$ cat src/rtl/mem_port_arbiter_pkg.sv
// Shared definitions for the memory port arbiter slice.
//   REQ_FETCH / REQ_DATA : requester indices (bit positions in req_valid etc.)
//   arb_state_e          : arbiter FSM states
//   DEF_*                : default widths / depth
//   pick_winner          : round-robin pick between the two requesters
package mem_port_arbiter_pkg;

  localparam logic REQ_FETCH = 1'b0;
  localparam logic REQ_DATA  = 1'b1;

  localparam int unsigned DEF_ADDR_BITS = 32;
  localparam int unsigned DEF_DATA_BITS = 32;
  localparam int unsigned DEF_MAX_OUTST = 4;

  typedef enum logic {
    ST_IDLE  = 1'b0,
    ST_ISSUE = 1'b1
  } arb_state_e;

  // A lone requester always wins; with both asking, the one not granted last.
  function automatic logic pick_winner(input logic [1:0] valid, input logic last_grant);
    if (&valid) return ~last_grant;
    return valid[REQ_DATA];
  endfunction

endpackage

$ cat src/rtl/mem_port_arbiter_mux2.sv
// Generic 2:1 multiplexer used to steer requester fields onto the memory port.
//   sel : 0 selects a, 1 selects b
//   a,b : data inputs, y : selected data
module mux2 #(
  parameter int unsigned WIDTH = 1
) (
  input  logic             sel,
  input  logic [WIDTH-1:0] a,
  input  logic [WIDTH-1:0] b,
  output logic [WIDTH-1:0] y
);

  assign y = sel ? b : a;

endmodule

$ cat src/rtl/mem_port_arbiter_tag_fifo.sv
// In-order tag FIFO: remembers which requester issued each outstanding request.
//   push/tag : enqueue one 1-bit tag (ignored when full)
//   pop      : dequeue the head tag (ignored when empty)
//   head     : tag at the front of the queue
//   count    : number of stored tags; full / empty status flags
module tag_fifo
  import mem_port_arbiter_pkg::*;
#(
  parameter int unsigned DEPTH = DEF_MAX_OUTST
) (
  input  logic                     clk,
  input  logic                     reset,
  input  logic                     push,
  input  logic                     tag,
  input  logic                     pop,
  output logic                     head,
  output logic [$clog2(DEPTH):0]   count,
  output logic                     full,
  output logic                     empty
);

  localparam int unsigned PTR_BITS = $clog2(DEPTH);
  localparam int unsigned DEPTH_V  = DEPTH;
  localparam logic [PTR_BITS:0] FULL_COUNT = DEPTH_V[PTR_BITS:0];

  logic [DEPTH-1:0]    mem;
  logic [PTR_BITS-1:0] wr_ptr;
  logic [PTR_BITS-1:0] rd_ptr;
  logic                do_push;
  logic                do_pop;

  assign do_push = push && !full;
  assign do_pop  = pop && !empty;

  // DEPTH is a power of two, so pointer overflow is the modulo wrap.
  always_ff @(posedge clk or posedge reset) begin
    if (reset) begin
      mem    <= '0;
      wr_ptr <= '0;
      rd_ptr <= '0;
      count  <= '0;
    end else begin
      if (do_push) begin
        mem[wr_ptr] <= tag;
        wr_ptr      <= wr_ptr + 1'b1;
      end
      if (do_pop) rd_ptr <= rd_ptr + 1'b1;
      case ({do_push, do_pop})
        2'b10:   count <= count + 1'b1;
        2'b01:   count <= count - 1'b1;
        default: count <= count;
      endcase
    end
  end

  assign head  = mem[rd_ptr];
  assign full  = (count == FULL_COUNT);
  assign empty = (count == '0);

endmodule

$ cat src/rtl/mem_port_arbiter.sv
// Two-requester round-robin arbiter for a single memory port.
//   req_valid/req_ready        : per-requester handshake (bit0 fetch, bit1 data)
//   req_addr*/req_wdata*/req_we* : requester fields, steered by sel
//   mem_req_*/mem_addr/mem_wdata/mem_we : memory port request side
//   mem_rsp_valid/mem_rsp_data : in-order responses, one per accepted request
//   rsp_valid/rsp_data         : responses routed back to the issuing requester
//   err_orphan                 : sticky, a response arrived with nothing outstanding
module mem_port_arbiter
  import mem_port_arbiter_pkg::*;
#(
  parameter int unsigned ADDR_BITS = DEF_ADDR_BITS,
  parameter int unsigned DATA_BITS = DEF_DATA_BITS,
  parameter int unsigned MAX_OUTST = DEF_MAX_OUTST
) (
  input  logic                 clk,
  input  logic                 reset,
  input  logic [1:0]           req_valid,
  output logic [1:0]           req_ready,
  input  logic [ADDR_BITS-1:0] req_addr0,
  input  logic [ADDR_BITS-1:0] req_addr1,
  input  logic [DATA_BITS-1:0] req_wdata0,
  input  logic [DATA_BITS-1:0] req_wdata1,
  input  logic                 req_we0,
  input  logic                 req_we1,
  output logic                 sel,
  output logic                 mem_req_valid,
  input  logic                 mem_req_ready,
  output logic [ADDR_BITS-1:0] mem_addr,
  output logic [DATA_BITS-1:0] mem_wdata,
  output logic                 mem_we,
  input  logic                 mem_rsp_valid,
  input  logic [DATA_BITS-1:0] mem_rsp_data,
  output logic [1:0]           rsp_valid,
  output logic [DATA_BITS-1:0] rsp_data,
  output logic                 err_orphan
);

  localparam int unsigned CNT_BITS = $clog2(MAX_OUTST) + 1;

  arb_state_e          state;
  arb_state_e          state_nxt;
  logic                sel_nxt;
  logic                last_grant;
  logic                last_grant_nxt;
  logic                push;
  logic                pop;
  logic                head;
  logic                full;
  logic                empty;
  logic [CNT_BITS-1:0] count;

  always_ff @(posedge clk or posedge reset) begin
    if (reset) begin
      state      <= ST_IDLE;
      sel        <= 1'b0;
      last_grant <= 1'b1;
    end else begin
      state      <= state_nxt;
      sel        <= sel_nxt;
      last_grant <= last_grant_nxt;
    end
  end

  // Admission uses the registered full flag, so a pop in the same cycle
  // only frees the slot for the following arbitration.
  always_comb begin
    state_nxt      = state;
    sel_nxt        = sel;
    last_grant_nxt = last_grant;
    mem_req_valid  = 1'b0;
    req_ready      = '0;
    push           = 1'b0;
    unique case (state)
      ST_IDLE: begin
        if ((|req_valid) && !full) begin
          sel_nxt   = pick_winner(req_valid, last_grant);
          state_nxt = ST_ISSUE;
        end
      end
      ST_ISSUE: begin
        mem_req_valid = req_valid[sel];
        if (req_valid[sel] && mem_req_ready) begin
          req_ready[sel] = 1'b1;
          push           = 1'b1;
          last_grant_nxt = sel;
          state_nxt      = ST_IDLE;
        end else if (!req_valid[sel]) begin
          state_nxt = ST_IDLE;
        end
      end
      default: state_nxt = ST_IDLE;
    endcase
  end

  tag_fifo #(.DEPTH(MAX_OUTST)) u_tag_fifo (
    .clk   (clk),
    .reset (reset),
    .push  (push),
    .tag   (sel),
    .pop   (pop),
    .head  (head),
    .count (count),
    .full  (full),
    .empty (empty)
  );

  mux2 #(.WIDTH(ADDR_BITS)) u_addr_mux (
    .sel (sel), .a (req_addr0), .b (req_addr1), .y (mem_addr)
  );
  mux2 #(.WIDTH(DATA_BITS)) u_wdata_mux (
    .sel (sel), .a (req_wdata0), .b (req_wdata1), .y (mem_wdata)
  );
  mux2 #(.WIDTH(1)) u_we_mux (
    .sel (sel), .a (req_we0), .b (req_we1), .y (mem_we)
  );

  assign pop                  = mem_rsp_valid && !empty;
  assign rsp_valid[REQ_FETCH] = pop && (head == REQ_FETCH);
  assign rsp_valid[REQ_DATA]  = pop && (head == REQ_DATA);
  assign rsp_data             = mem_rsp_data;

  always_ff @(posedge clk or posedge reset) begin
    if (reset) begin
      err_orphan <= 1'b0;
    end else if (mem_rsp_valid && (count == '0)) begin
      err_orphan <= 1'b1;
    end
  end

endmodule

$ cat config.mk
export PLATFORM = asap7
export DESIGN_NAME = mem_port_arbiter
export DESIGN_NICKNAME = d
export VERILOG_FILES = /design/src/rtl/mem_port_arbiter_pkg.sv /design/src/rtl/mem_port_arbiter_mux2.sv /design/src/rtl/mem_port_arbiter_tag_fifo.sv /design/src/rtl/mem_port_arbiter.sv
export SDC_FILE = /design/constraint.sdc
export NUM_CORES = 1
export LEC_CHECK = 0
export ABC_AREA = 1
export BUFFER_PORTS_ARGS = -buffer_cell BUFx2_ASAP7_75t_R
export CORE_ASPECT_RATIO = 2
export CORE_MARGIN = 1
export CORE_UTILIZATION = 30
export CORNER = BC
export DETAILED_ROUTE_END_ITERATION = 10
export PLACE_DENSITY = 0.7
export SETUP_SLACK_MARGIN = 10.0
export SLEW_MARGIN = 20
export SYNTH_ARGS = -nofsm -noshare
export SYNTH_HDL_FRONTEND = slang
export SYNTH_SLANG_ARGS = --single-unit
export TNS_END_PERCENT = 5
$ cat constraint.sdc
# times in ps, capacitances in fF
create_clock -name clk -period 180 [get_ports clk]
set_clock_uncertainty 10 [all_clocks]
set_input_delay 27 -clock clk [delete_from_list [all_inputs] [get_ports clk]]
set_output_delay 27 -clock clk [all_outputs]
set_load 0.5 [all_outputs]
# --- After elaboration in Yosys (flattened, before gate mapping) ---
# Cells that the tools add are included.
totals:
  register_bits: 15
  latchBits: 0
  mem_bits_rw: 0
  mem_bits_ro: 0
  input_bits: 168
  out_inout_bits: 104
  elab_cells: 68
  n_memories: 0
classes:
  n_addsub: 4
  n_mul: 0
  n_div: 0
  magnitude_cmp: 5
  eq_ne: 3
  shift: 0
  muxes: 27
  bitwise: 3
  n_reduce_logical: 18
op_table:
  columns: ["cell", "count"]
  rows:
  - ["$mux W32", 2]
  - ["$mux W1", 17]
  - ["$logic_and A1 B1 Y1", 10]
  - ["$lt A2 B3 Y1 const B", 2]
  - ["$pmux W3 S2", 1]
  - ["$reduce_and A2 Y1", 3]
  - ["$add A2 B1 Y2 const B", 2]
  - ["$bwmux W4", 1]
  - ["$mux W2", 2]
  - ["$add A3 B1 Y3 const B", 1]
  - ["$eq A3 B3 Y1 const B", 1]
  - ["$logic_not A3 Y1", 1]
  - ["$not A1 Y1", 3]
  - ["$sub A3 B1 Y3 const B", 1]
  - ["$bmux W1 S2", 1]
  - ["$demux W1 S2", 1]
  - ["$eq A2 B1 Y1 const B", 1]
  - ["$eq A2 B2 Y1 const B", 1]
  - ["$ge A2 B1 Y1 const B", 1]
  - ["$logic_not A1 Y1", 2]
  - ["$lt A1 B2 Y1 const B", 1]
  - ["$pmux W1 S2", 1]
  - ["$reduce_bool A2 Y1", 1]
  - ["$reduce_or A2 Y1", 1]
  - ["2 further kinds", 2]

# --- Longest topological paths before layout ---
# Gate-level depths: netlist of the first run.
depth:
  word_depth: 8
  ltp_mapped: 9
  mapped_depth_nobuf: 8

# --- Modules after synthesis ---
# From an unflattened synthesis of the first run, not the netlist that was laid out.
hier_totals:
  cells_unflattened: 349
  area_unflattened_um2: 44.046
by_module_without_submodules:
  columns: ["module", "instances", "cells_each", "area_per_inst_um2", "seq_area_each_um2"]
  rows:
  - ["mux2 (u_addr_mux ...)", 2, 104, 13.574, 0.000]
  - ["tag_fifo", 1, 65, 9.608, 4.170]
  - ["mem_port_arbiter", 1, 72, 6.853, 1.516]
  - ["mux2 (u_we_mux)", 1, 4, 0.437, 0.000]

# --- Worst setup path before layout of the first run ---
# Ideal clock, no wire load.
synth_timing:
  path_type: "flip-flop to flip-flop"
  startpoint: "register u_tag_fifo.count[0]"
  endpoint: "register u_tag_fifo.count[0]"
  setup_ps: 14.7
  arrival_ps: 159.3
  required_time_ps: 155.3
  path_slack_ps: -4.0
  stages_incl_launch_ff: 8
  path_buffers: 1
  period_less_slack_ps: 184.0
  cell_sequence: "DFFASRHQNx1 -> NAND2x2 -> OA21x2 -> BUFx6f -> INVx3 -> NAND3x1 -> NAND2x1 -> XNOR2x2"
synth_between:
  elab_chain_len: 6
  word_cells_on_any_way: 13
  cone_classes: "add/sub: 2; eq/ne: 3; mux: 1; reduce/logical: 7"
synth_rtl:
  columns: ["item", "line_no", "text"]
  rows:
  - ["start, declared", "mem_port_arbiter_tag_fifo.sv:17", "output logic [$clog2(DEPTH):0] count,"]
  - ["start signal, assigned", "mem_port_arbiter_tag_fifo.sv:49", "2'b10: count <= count + 1'b1;"]
  - ["start signal, assigned", "mem_port_arbiter_tag_fifo.sv:50", "2'b01: count <= count - 1'b1;"]
  - ["start signal, assigned", "mem_port_arbiter_tag_fifo.sv:51", "default: count <= count;"]
  - ["$logic_not A3 Y1", "mem_port_arbiter_tag_fifo.sv:58", "assign empty = (count == '0);"]
  - ["$logic_not A1 Y1", "mem_port_arbiter_tag_fifo.sv:33, mem_port_arbiter.sv:117", null]
  - ["$logic_and A1 B1 Y1", "mem_port_arbiter.sv:117", "assign pop = mem_rsp_valid && !empty;"]
  - ["$logic_and A1 B1 Y1", "mem_port_arbiter_tag_fifo.sv:33", "assign do_pop = pop && !empty;"]
  - ["$eq A2 B1 Y1 or $eq A2 B2 Y1 (tied branches)", "mem_port_arbiter_tag_fifo.sv:48", "case ({do_push, do_pop})"]
  - ["$pmux W3 S2 or $reduce_bool A2 Y1 (tied branches)", null, null]
# Parallel ways exist; a longest one is shown, timed or not.
# A chain may end at the register's enable or synchronous reset.

# --- Worst setup path after layout of the first run ---
layout_timing:
  startpoint: "register sel"
  endpoint: "output req_ready[0]"
layout_between:
  elab_chain_len: 6
  word_cells_on_any_way: 10
  cone_classes: "order compare: 2; mux: 6; reduce/logical: 2"
layout_rtl:
  columns: ["item", "line_no", "text"]
  rows:
  - ["start, declared", "mem_port_arbiter.sv:25", "output logic sel,"]
  - ["start signal, assigned", "mem_port_arbiter.sv:59", "sel <= sel_nxt;"]
  - ["$lt A1 B2 Y1 (implied by the code) or $ge A1 B1 Y1 (tied branches)", "mem_port_arbiter.sv:83", "req_ready[sel] = 1'b1;"]
  - ["$logic_and A1 B1 Y1 (implied by the code)", "mem_port_arbiter.sv:83", null]
  - ["$mux W1 (implied by the code)", "mem_port_arbiter.sv:83", null]
  - ["$demux W1 S1", "mem_port_arbiter.sv:83", null]
  - ["$mux W2 (*)", "mem_port_arbiter.sv:82", "if (req_valid[sel] && mem_req_ready) begin"]
  - ["$mux W2 (*)", "mem_port_arbiter.sv:73", "unique case (state)"]
  - ["end, declared", "mem_port_arbiter.sv:18", "output logic [1:0] req_ready,"]
# Every way passes the cells marked *; elsewhere a longest branch is shown, timed or not. The select of a mux whose other input is x is not followed.

==> impl_metrics.yaml, run 1 <==
run_status:
  status: "complete, but fails checks"
  violations: "setup timing"
synthesis:
  yosysUniqueCellTypes: 26
  synth_comb_area_leader: "simple AND/OR/NAND/NOR gates"
  synth-compound-area-share_pct: 27.0
  synthXorXnorAreaFrac_pct: 2.71
  synth_seq_cells: 15
  synth-simple-area-share_pct: 34.8
  synth_ff_type: "DFFASRHQNx1"
  synthCells: 286
  yosys_warnings: 1
  synth.area.top_cells: "AO21x1, AND2x2, DFFASRHQNx1, BUFx2, NOR2x1"
  yosysTopAreaCellShare_pct: 20.1
  synth_fa_ha_area_share_pct: 0
  syn_area_per_cell_um2: 0.104
  synth.most_common_cell: "AO21x1"
  yosysTopAreaCell: "AO21x1"
  async_reset_ff_share_pct: 100
  ys_top_cells_by_count: "AO21x1, AND2x2, BUFx2"
  synthesis.area_um2: 29.6
  synth_sequential_area_ratio_pct: 19.2
timing:
  rsz0062_at_grt: "true"
  finalMaxSlewViolations: 0
  tns_ps: -2015
  hold_violations: 0
  fmax_mhz: 4740
  setup_viol: 80
  maxSlewHeadroom_pct: 85.8
  setup_slack_ps: -31.1
  fin_crit_sh_pct: 117
  worst_pin_slew_ps: 45.5
  min_period_ps: 211
critical_path:
  reg2reg_slack_ps: -23
  end_kind: "output port"
  worstPathMaxFanout: 7
  critPathLaunchType: "flop"
  critical_path_required_ps: 143
  critPathKind: "flop to output port"
  cp.arrival_ps: 174
power:
  p_sw_uw: 731
  power_frac_seq_pct: 14.6
  p_clk_share_pct: 4.7
  p_per_area_mw_per_mm2: 37900
  fin_total_pwr_mw: 1.89
  p_leak_nw: 30.9
  p_comb_share_pct: 80.8
  p_int_mw: 1.16
  sw_frac_of_total_pct: 38.7
  vdd_drop_max_mv: 5.72
layout:
  num-nets-final: 670
  seq_area_um2: 5.69
  fin_cells: 603
  final_util_pct: 51.8
  num-fill-cells: 556
  multi_input_area_um2: 19.2
  diodes: 0
  areaGrowthSynthToFinish_pct: 67.9
  final_area_um2: 49.7
  drive_gt1_share_pct: 67.7
placement:
  place_inst: 586
  post_dp_cell_area_um2: 47.0
  globalplace.congestion: 0.545
  io_buffers: 207
  hpwl_um: 894
floorplanning:
  start_util_pct: 30.9
  die_y_um: 16.1
  die_w_um: 9.03
  rows: 51
  dieArea_um2: 145
  io_pins: 272
  core_um2: 95.9
drt:
  final_antenna_net_count: 0
  wl_um: 1050
  dr_wl_m3_um: 485
  drt_iter0_markers: 27
  drt-m2-wl_um: 297
  dr_total_vias: 3262
  wl_m4_um: 156
  avgViaCountPerCell: 5.41
  drc: 0
  post_drt_wl_per_cell_um: 1.75
  first_pass_iters: 3
clock_network:
  cts_buffer_depth: 2
  path_clk_slew_ps: 14
  cts-root-buf: "BUFx4"
  cts-htree-levels: 1
  clkLatencyLatePin_ps: 37
  cts_tree: "built"
  clock_sinks: 15
  cts_buffers: 3
global_routing:
  grt_start_max_net_pins: 39
  grt_pass1_wl_um: 1520
  grt_pass1_vias: 3266
  grt_usage_pct: 8.19
  overflow: 0
flow_run:
  drv_cap: 0
worst_hold_path:
  hp-class: "primary input to async pin"
[sequential cells by signal, summed over array words and instances, names as in the netlist]
| signal | count |
|---|---|
| sel | 1 |
| last_grant | 1 |
| state | 1 |
| err_orphan | 1 |
| u_tag_fifo.count | 3 |
| u_tag_fifo.wr_ptr | 2 |
| u_tag_fifo.mem | 4 |
| u_tag_fifo.rd_ptr | 2 |
[final timing paths]
kind | start | cells past startpoint | end
worst max-delay path | sel$_DFFE_PP0P_ | 6 | req_ready[0]
worst min-delay path | reset | 4 | err_orphan$_DFFE_PP0P_
worst max register to register | sel$_DFFE_PP0P_ | 9 | u_tag_fifo.mem[3]$_DFFE_PP0P_
worst min register to register | last_grant$_DFFE_PP1P_ | 1 | last_grant$_DFFE_PP1P_
max in group asynchronous | reset | 4 | last_grant$_DFFE_PP1P_
min in group clk | mem_rsp_valid | 3 | err_orphan$_DFFE_PP0P_
[logic make-up (layout without fill, tap and decap cells)]
family,count (synthesis),after routing
AND/OR/NAND/NOR,109,109
AO/OA/AOI/OAI,86,86
buffers and inverters,70,271
flip-flops,15,15
XOR/XNOR,5,5
other,1,15
[power groups by stage]
stage	clock, mW	sequential, mW	combinational, mW
2_1_floorplan	0	0.279	0.928
3_3_place_gp	0	0.279	1.36
3_5_place_dp	0	0.281	1.37
4_1_cts	0.0890	0.274	1.50
5_1_grt	0.0928	0.280	1.59
6_report	0.0880	0.275	1.52
[placed cells by master (no fill, tap or decap), types with 4 or more instances in the layout]
cell and instances:
AO21x1 68, BUFx2 190, NOR2x2 5, BUFx12f 4, NOR2x1 18, AND2x2 67, BUFx6f 5, INVx1 17
XOR2x2 4, TIEHIx1 15, AOI21x1 11, NAND2x1 9, DFFASRHQNx1 15, BUFx3 45
[worst max-delay path, stage by stage (launching register included)]
cell	delay (ps)
DFFASRHQNx1	43
BUFx6f	20
BUFx6f	15
NAND2x1	7
NAND3x1	21
NOR2x1	13
BUFx3	15
[through the flow]
stage                     worst slack [ps]  hold WS [ps]
after detailed placement             -9.13          29.9
after CTS                            -30.7          5.38
after floorplan                      -3.98          19.3
after global routing                 -37.7          5.59
after global placement               -8.06          29.4
final                                -31.1          5.56
[per-layer routing]
layer | GRT usage [%] | vias to the layer above | share of wire (%)
M1 | - | 1295 | -
M2 | 13.9 | 1543 | 28
M3 | 17.4 | 276 | 46
M4 | 2.91 | 138 | 15
M5 | 5.56 | 10 | 11
M6 | 0.235 | 0 | 0.19
M7 | 0 | - | 0
[cell type report]
type | instances | share of cell area, %
multi-input combinational | 200 | 38.6
clock buffer | 4 | 0.762
tie | 15 | 1.32
inverter | 22 | 2.26
tap | 102 | 5.98
timing repair buffer | 245 | 39.7
sequential | 15 | 11.4
[what timing repair did]
item / in CTS / in global routing
endpoints found under the hold margin: 17 / 0
pin swaps: 33 / 17
cloned: 1 / 2
resized for setup: 32 / 4
endpoints found under the setup margin: 80 / 83
setup buffers: 7 / 1
hold buffers: 2 / 0
Note: power is estimated with default switching activity, not from simulation.
==> inputs of run 2 (changes only) <==
- CAP_MARGIN: not set -> 30
- SKIP_CTS_REPAIR_TIMING: not set -> 1
==> impl_metrics.yaml, run 2 (synthesized netlist as in run 1, its figures left out) <==
power:
  sw_frac_of_total_pct: 39.2
  p_clk_share_pct: 4.7
  p_int_mw: 1.15
  vdd_drop_max_mv: 5.79
  fin_total_pwr_mw: 1.89
  p_leak_nw: 31.6
  p_sw_uw: 739
  p_per_area_mw_per_mm2: 37600
  power_frac_seq_pct: 14.7
  p_comb_share_pct: 80.7
placement:
  io_buffers: 207
  hpwl_um: 894
  globalplace.congestion: 0.545
timing:
  rsz0062_at_grt: "true"
  fin_crit_sh_pct: 119
  fmax_mhz: 4680
  setup_slack_ps: -33.5
  finalMaxSlewViolations: 0
  hold-worst-slack_ps: 5.85
  min_period_ps: 213
  tns_ps: -2218
  worst_pin_slew_ps: 45.5
  setup_viol: 80
  maxSlewHeadroom_pct: 85.8
  hold_violations: 0
global_routing:
  grt_usage_pct: 8.08
  m3_usage_pct: 16.7
  m4_usage_pct: 2.94
  overflow: 0
  top_usage_layer: "M3"
  grt_start_max_net_pins: 39
  m2_usage_pct: 14.1
  grt_pass1_vias: 3239
  grt_pass1_wl_um: 1500
clock_network:
  clock_sinks: 15
  cts-root-buf: "BUFx4"
  cts_tree: "built"
  path_clk_slew_ps: 14
  cts_buffer_depth: 2
  clkLatencyLatePin_ps: 38
  cts-htree-levels: 1
  cts_buffers: 3
critical_path:
  end_kind: "output port"
  cp.arrival_ps: 176
  critPathKind: "flop to output port"
  slowest_stage: "DFFASRHQNx1"
  worstPathMaxFanout: 8
  reg2reg_slack_ps: -25
  critPathMaxStageDelay_ps: 43
  path_cells: "BUFx6f, BUFx6f, NAND2x2, NAND3x1, NOR2x1, BUFx3"
  critPathLaunchType: "flop"
  crit_buf_inv: 3
  crit_top_cell: "BUFx6f"
  critical_path_required_ps: 143
  cpLargestDelayFamily: "buffers and inverters"
layout:
  num-fill-cells: 564
  areaGrowthSynthToFinish_pct: 69.4
  num-nets-final: 670
  final_util_pct: 52.3
  mostFrequentLayoutCell: "BUFx2"
  largest-register: "u_tag_fifo.mem"
  final_cell_mix: "BUFx2, AO21x1, AND2x2"
  top_regs: "u_tag_fifo.mem x4, u_tag_fifo.count x3"
  largest_register_ffs: 4
  drive_gt1_share_pct: 67.7
  diodes: 0
drt:
  final_antenna_net_count: 0
  dr_total_vias: 3267
  wl_um: 1060
  first_pass_iters: 4
  avgViaCountPerCell: 5.42
  post_drt_wl_per_cell_um: 1.75
  drt_iter0_markers: 34
  drc: 0
floorplanning:
  dieArea_um2: 145
  start_util_pct: 30.9
  rows: 51
  core_um2: 95.9
  die_w_um: 9.03
  io_pins: 272
  die_y_um: 16.1
worst_hold_path:
  hp-class: "primary input to flop"
flow_run:
  drv_cap: 0
run_status:
  status: "complete, but fails checks"
  violations: "setup timing"
## run 2: final timing paths
check / startpoint / endpoint / cells past startpoint
worst min-delay path: req_valid[1] / sel$_DFFE_PP0P_ / 3
worst min register to register: last_grant$_DFFE_PP1P_ / last_grant$_DFFE_PP1P_ / 1
min in group asynchronous: reset / u_tag_fifo.count[2]$_DFFE_PP0P_ / 4
max in group asynchronous: reset / last_grant$_DFFE_PP1P_ / 4
worst max register to register: sel$_DFFE_PP0P_ / u_tag_fifo.mem[3]$_DFFE_PP0P_ / 9
worst max-delay path: sel$_DFFE_PP0P_ / req_ready[0] / 6
## run 2: metrics by stage
stage | instance area [um^2] | instances | worst slack (ps)
3_5_place_dp | 47.0 | 586 | -9.13
2_1_floorplan | 30.2 | 300 | -3.98
5_1_grt | 50.2 | 603 | -38.6
6_report | 50.2 | 603 | -33.5
4_1_cts | 47.4 | 590 | -43.2
3_3_place_gp | 47.0 | 586 | -8.06
## run 2: cell type report
| type | instances | area (um^2) | share of cell area (%) |
|---|---|---|---|
| Tie cell | 15 | 0.656 | 1.31 |
| Sequential cell | 15 | 5.69 | 11.3 |
| Timing Repair Buffer | 245 | 19.4 | 38.7 |
| Inverter | 22 | 1.15 | 2.30 |
| Multi-Input combinational cell | 200 | 19.9 | 39.6 |
| Clock buffer | 4 | 0.379 | 0.756 |
| Tap cell | 102 | 2.97 | 5.93 |
## run 2: worst register-to-register path, stage delays in order, from the launching register on
cell and delay, ps:
DFFASRHQNx1 43, BUFx6f 22, BUFx6f 18, OAI21x1 15, NOR3x2 17, NAND2x2 20
NOR2x2 14, NAND2x1 12, NOR2x1 13, NOR2x2 8
## run 2: power groups by stage
stage          combinational, mW  sequential [mW]  clock (mW)
6_report                    1.52            0.277      0.0879
5_1_grt                     1.59            0.282      0.0924
4_1_cts                     1.37            0.278      0.0890
3_5_place_dp                1.37            0.281           0
3_3_place_gp                1.36            0.279           0
2_1_floorplan              0.928            0.279           0
## run 2: layer usage
metal  share of wire, %  wire [um]  vias to the layer above
M2                   29        311                     1558
M6                 0.19          2                        0
M3                   46        486                      268
M7                    0          0                        -
M1                    -          -                     1295
M4                   14        146                      138
M5                   10        110                        8
==> inputs of run 3 (changes only) <==
- REMOVE_ABC_BUFFERS: not set -> 1
==> impl_metrics.yaml, run 3 (synthesized netlist as in run 1, its figures left out) <==
drt:
  dr_total_vias: 3312
  drc: 0
  final_antenna_net_count: 0
  drt_iter0_markers: 32
  avgViaCountPerCell: 5.51
  first_pass_iters: 3
  post_drt_wl_per_cell_um: 2.28
  wl_um: 1370
clock_network:
  cts_buffers: 3
  clock_sinks: 15
  path_clk_slew_ps: 14
  cts_buffer_depth: 2
  cts-root-buf: "BUFx4"
  clkLatencyLatePin_ps: 37
  cts-htree-levels: 1
  cts_tree: "built"
global_routing:
  grt_pass1_vias: 3307
  grt_pass1_wl_um: 1780
  grt_start_max_net_pins: 52
  overflow: 0
  grt_usage_pct: 10.3
floorplanning:
  io_pins: 272
  rows: 51
  die_w_um: 9.03
  start_util_pct: 30.9
  die_y_um: 16.1
  dieArea_um2: 145
  core_um2: 95.9
flow_run:
  drv_cap: 0
layout:
  areaGrowthSynthToFinish_pct: 73.5
  diodes: 0
  seq_area_um2: 5.69
  drive_gt1_share_pct: 67.3
  num-nets-final: 668
  multi_input_area_um2: 20.2
  largest_register_ffs: 4
  final_util_pct: 53.6
  final_area_um2: 51.4
  fin_cells: 601
  final_cell_mix: "BUFx2, AO21x1, AND2x2"
  mostFrequentLayoutCell: "BUFx2"
  largest-register: "u_tag_fifo.mem"
  num-fill-cells: 534
  top_regs: "u_tag_fifo.mem x4, u_tag_fifo.count x3"
critical_path:
  critPathKind: "flop to output port"
  worstPathMaxFanout: 6
  r2r_start: "sel$_DFFE_PP0P_"
  end_kind: "output port"
  critPathLaunchType: "flop"
  startpoint: "sel$_DFFE_PP0P_"
  cp.arrival_ps: 176
  reg2reg_slack_ps: -14
  critical_path_required_ps: 143
placement:
  hpwl_um: 1190
  globalplace.congestion: 0.640
  io_buffers: 207
  post_dp_cell_area_um2: 47.0
  post-place-ws_ps: -8.14
  place_inst: 585
run_status:
  violations: "hold timing, setup timing"
  status: "complete, but fails checks"
timing:
  hold_violations: 1
  setup_slack_ps: -33.4
  hold-worst-slack_ps: -0.129
  finalMaxSlewViolations: 0
  worst_pin_slew_ps: 94.8
  fmax_mhz: 4690
  fin_crit_sh_pct: 119
  tns_ps: -2227
  maxSlewHeadroom_pct: 70.4
  setup_viol: 79
  min_period_ps: 213
  rsz0062_at_grt: "true"
power:
  p_per_area_mw_per_mm2: 39000
  vdd_drop_max_mv: 8.38
  fin_total_pwr_mw: 2.00
  p_leak_nw: 33.0
worst_hold_path:
  hp-class: "primary input to async pin"
[run 3: cell types whose count changed in the layout (fill, tap and decap cells not counted), sizes merged]
cell	previous run	this run
BUF	249	247
[run 3: critical path: stages (launching register included)]
cell and delay [ps]:
DFFASRHQNx1 46, BUFx6f 20, INVx6 9, BUFx12f 16, BUFx6f 16, AO21x1 15, BUFx2 13
[run 3: where the power goes]
group | switching, mW | total (mW) | internal, mW
logic | 0.670 | 1.64 | 0.971
registers | 0.0564 | 0.276 | 0.220
clock network | 0.0402 | 0.0872 | 0.0470
[run 3: metal layers]
metal	vias to the layer above	GRT usage [%]	routed length, um
M1	1290	-	-
M2	1580	13.4	287
M3	278	16.2	491
M4	164	11.2	335
M5	0	11.8	255
M6	0	0	0
M7	-	0	0
[run 3: worst paths after layout]
kind / to / depth (start not counted)
max in group asynchronous: last_grant$_DFFE_PP1P_ / 2
worst min-delay path: u_tag_fifo.rd_ptr[0]$_DFFE_PP0P_ / 2
min in group clk: sel$_DFFE_PP0P_ / 3
worst min register to register: last_grant$_DFFE_PP1P_ / 1
worst max-delay path: mem_addr[25] / 6
worst max register to register: u_tag_fifo.count[0]$_DFFE_PP0P_ / 8
[run 3: cell type report]
type	instances	area share (%)
Tie cell	15	1.28
Timing Repair Buffer	243	39.6
Inverter	22	2.19
Multi-Input combinational cell	200	39.4
Sequential cell	15	11.1
Tap cell	102	5.79
Clock buffer	4	0.738
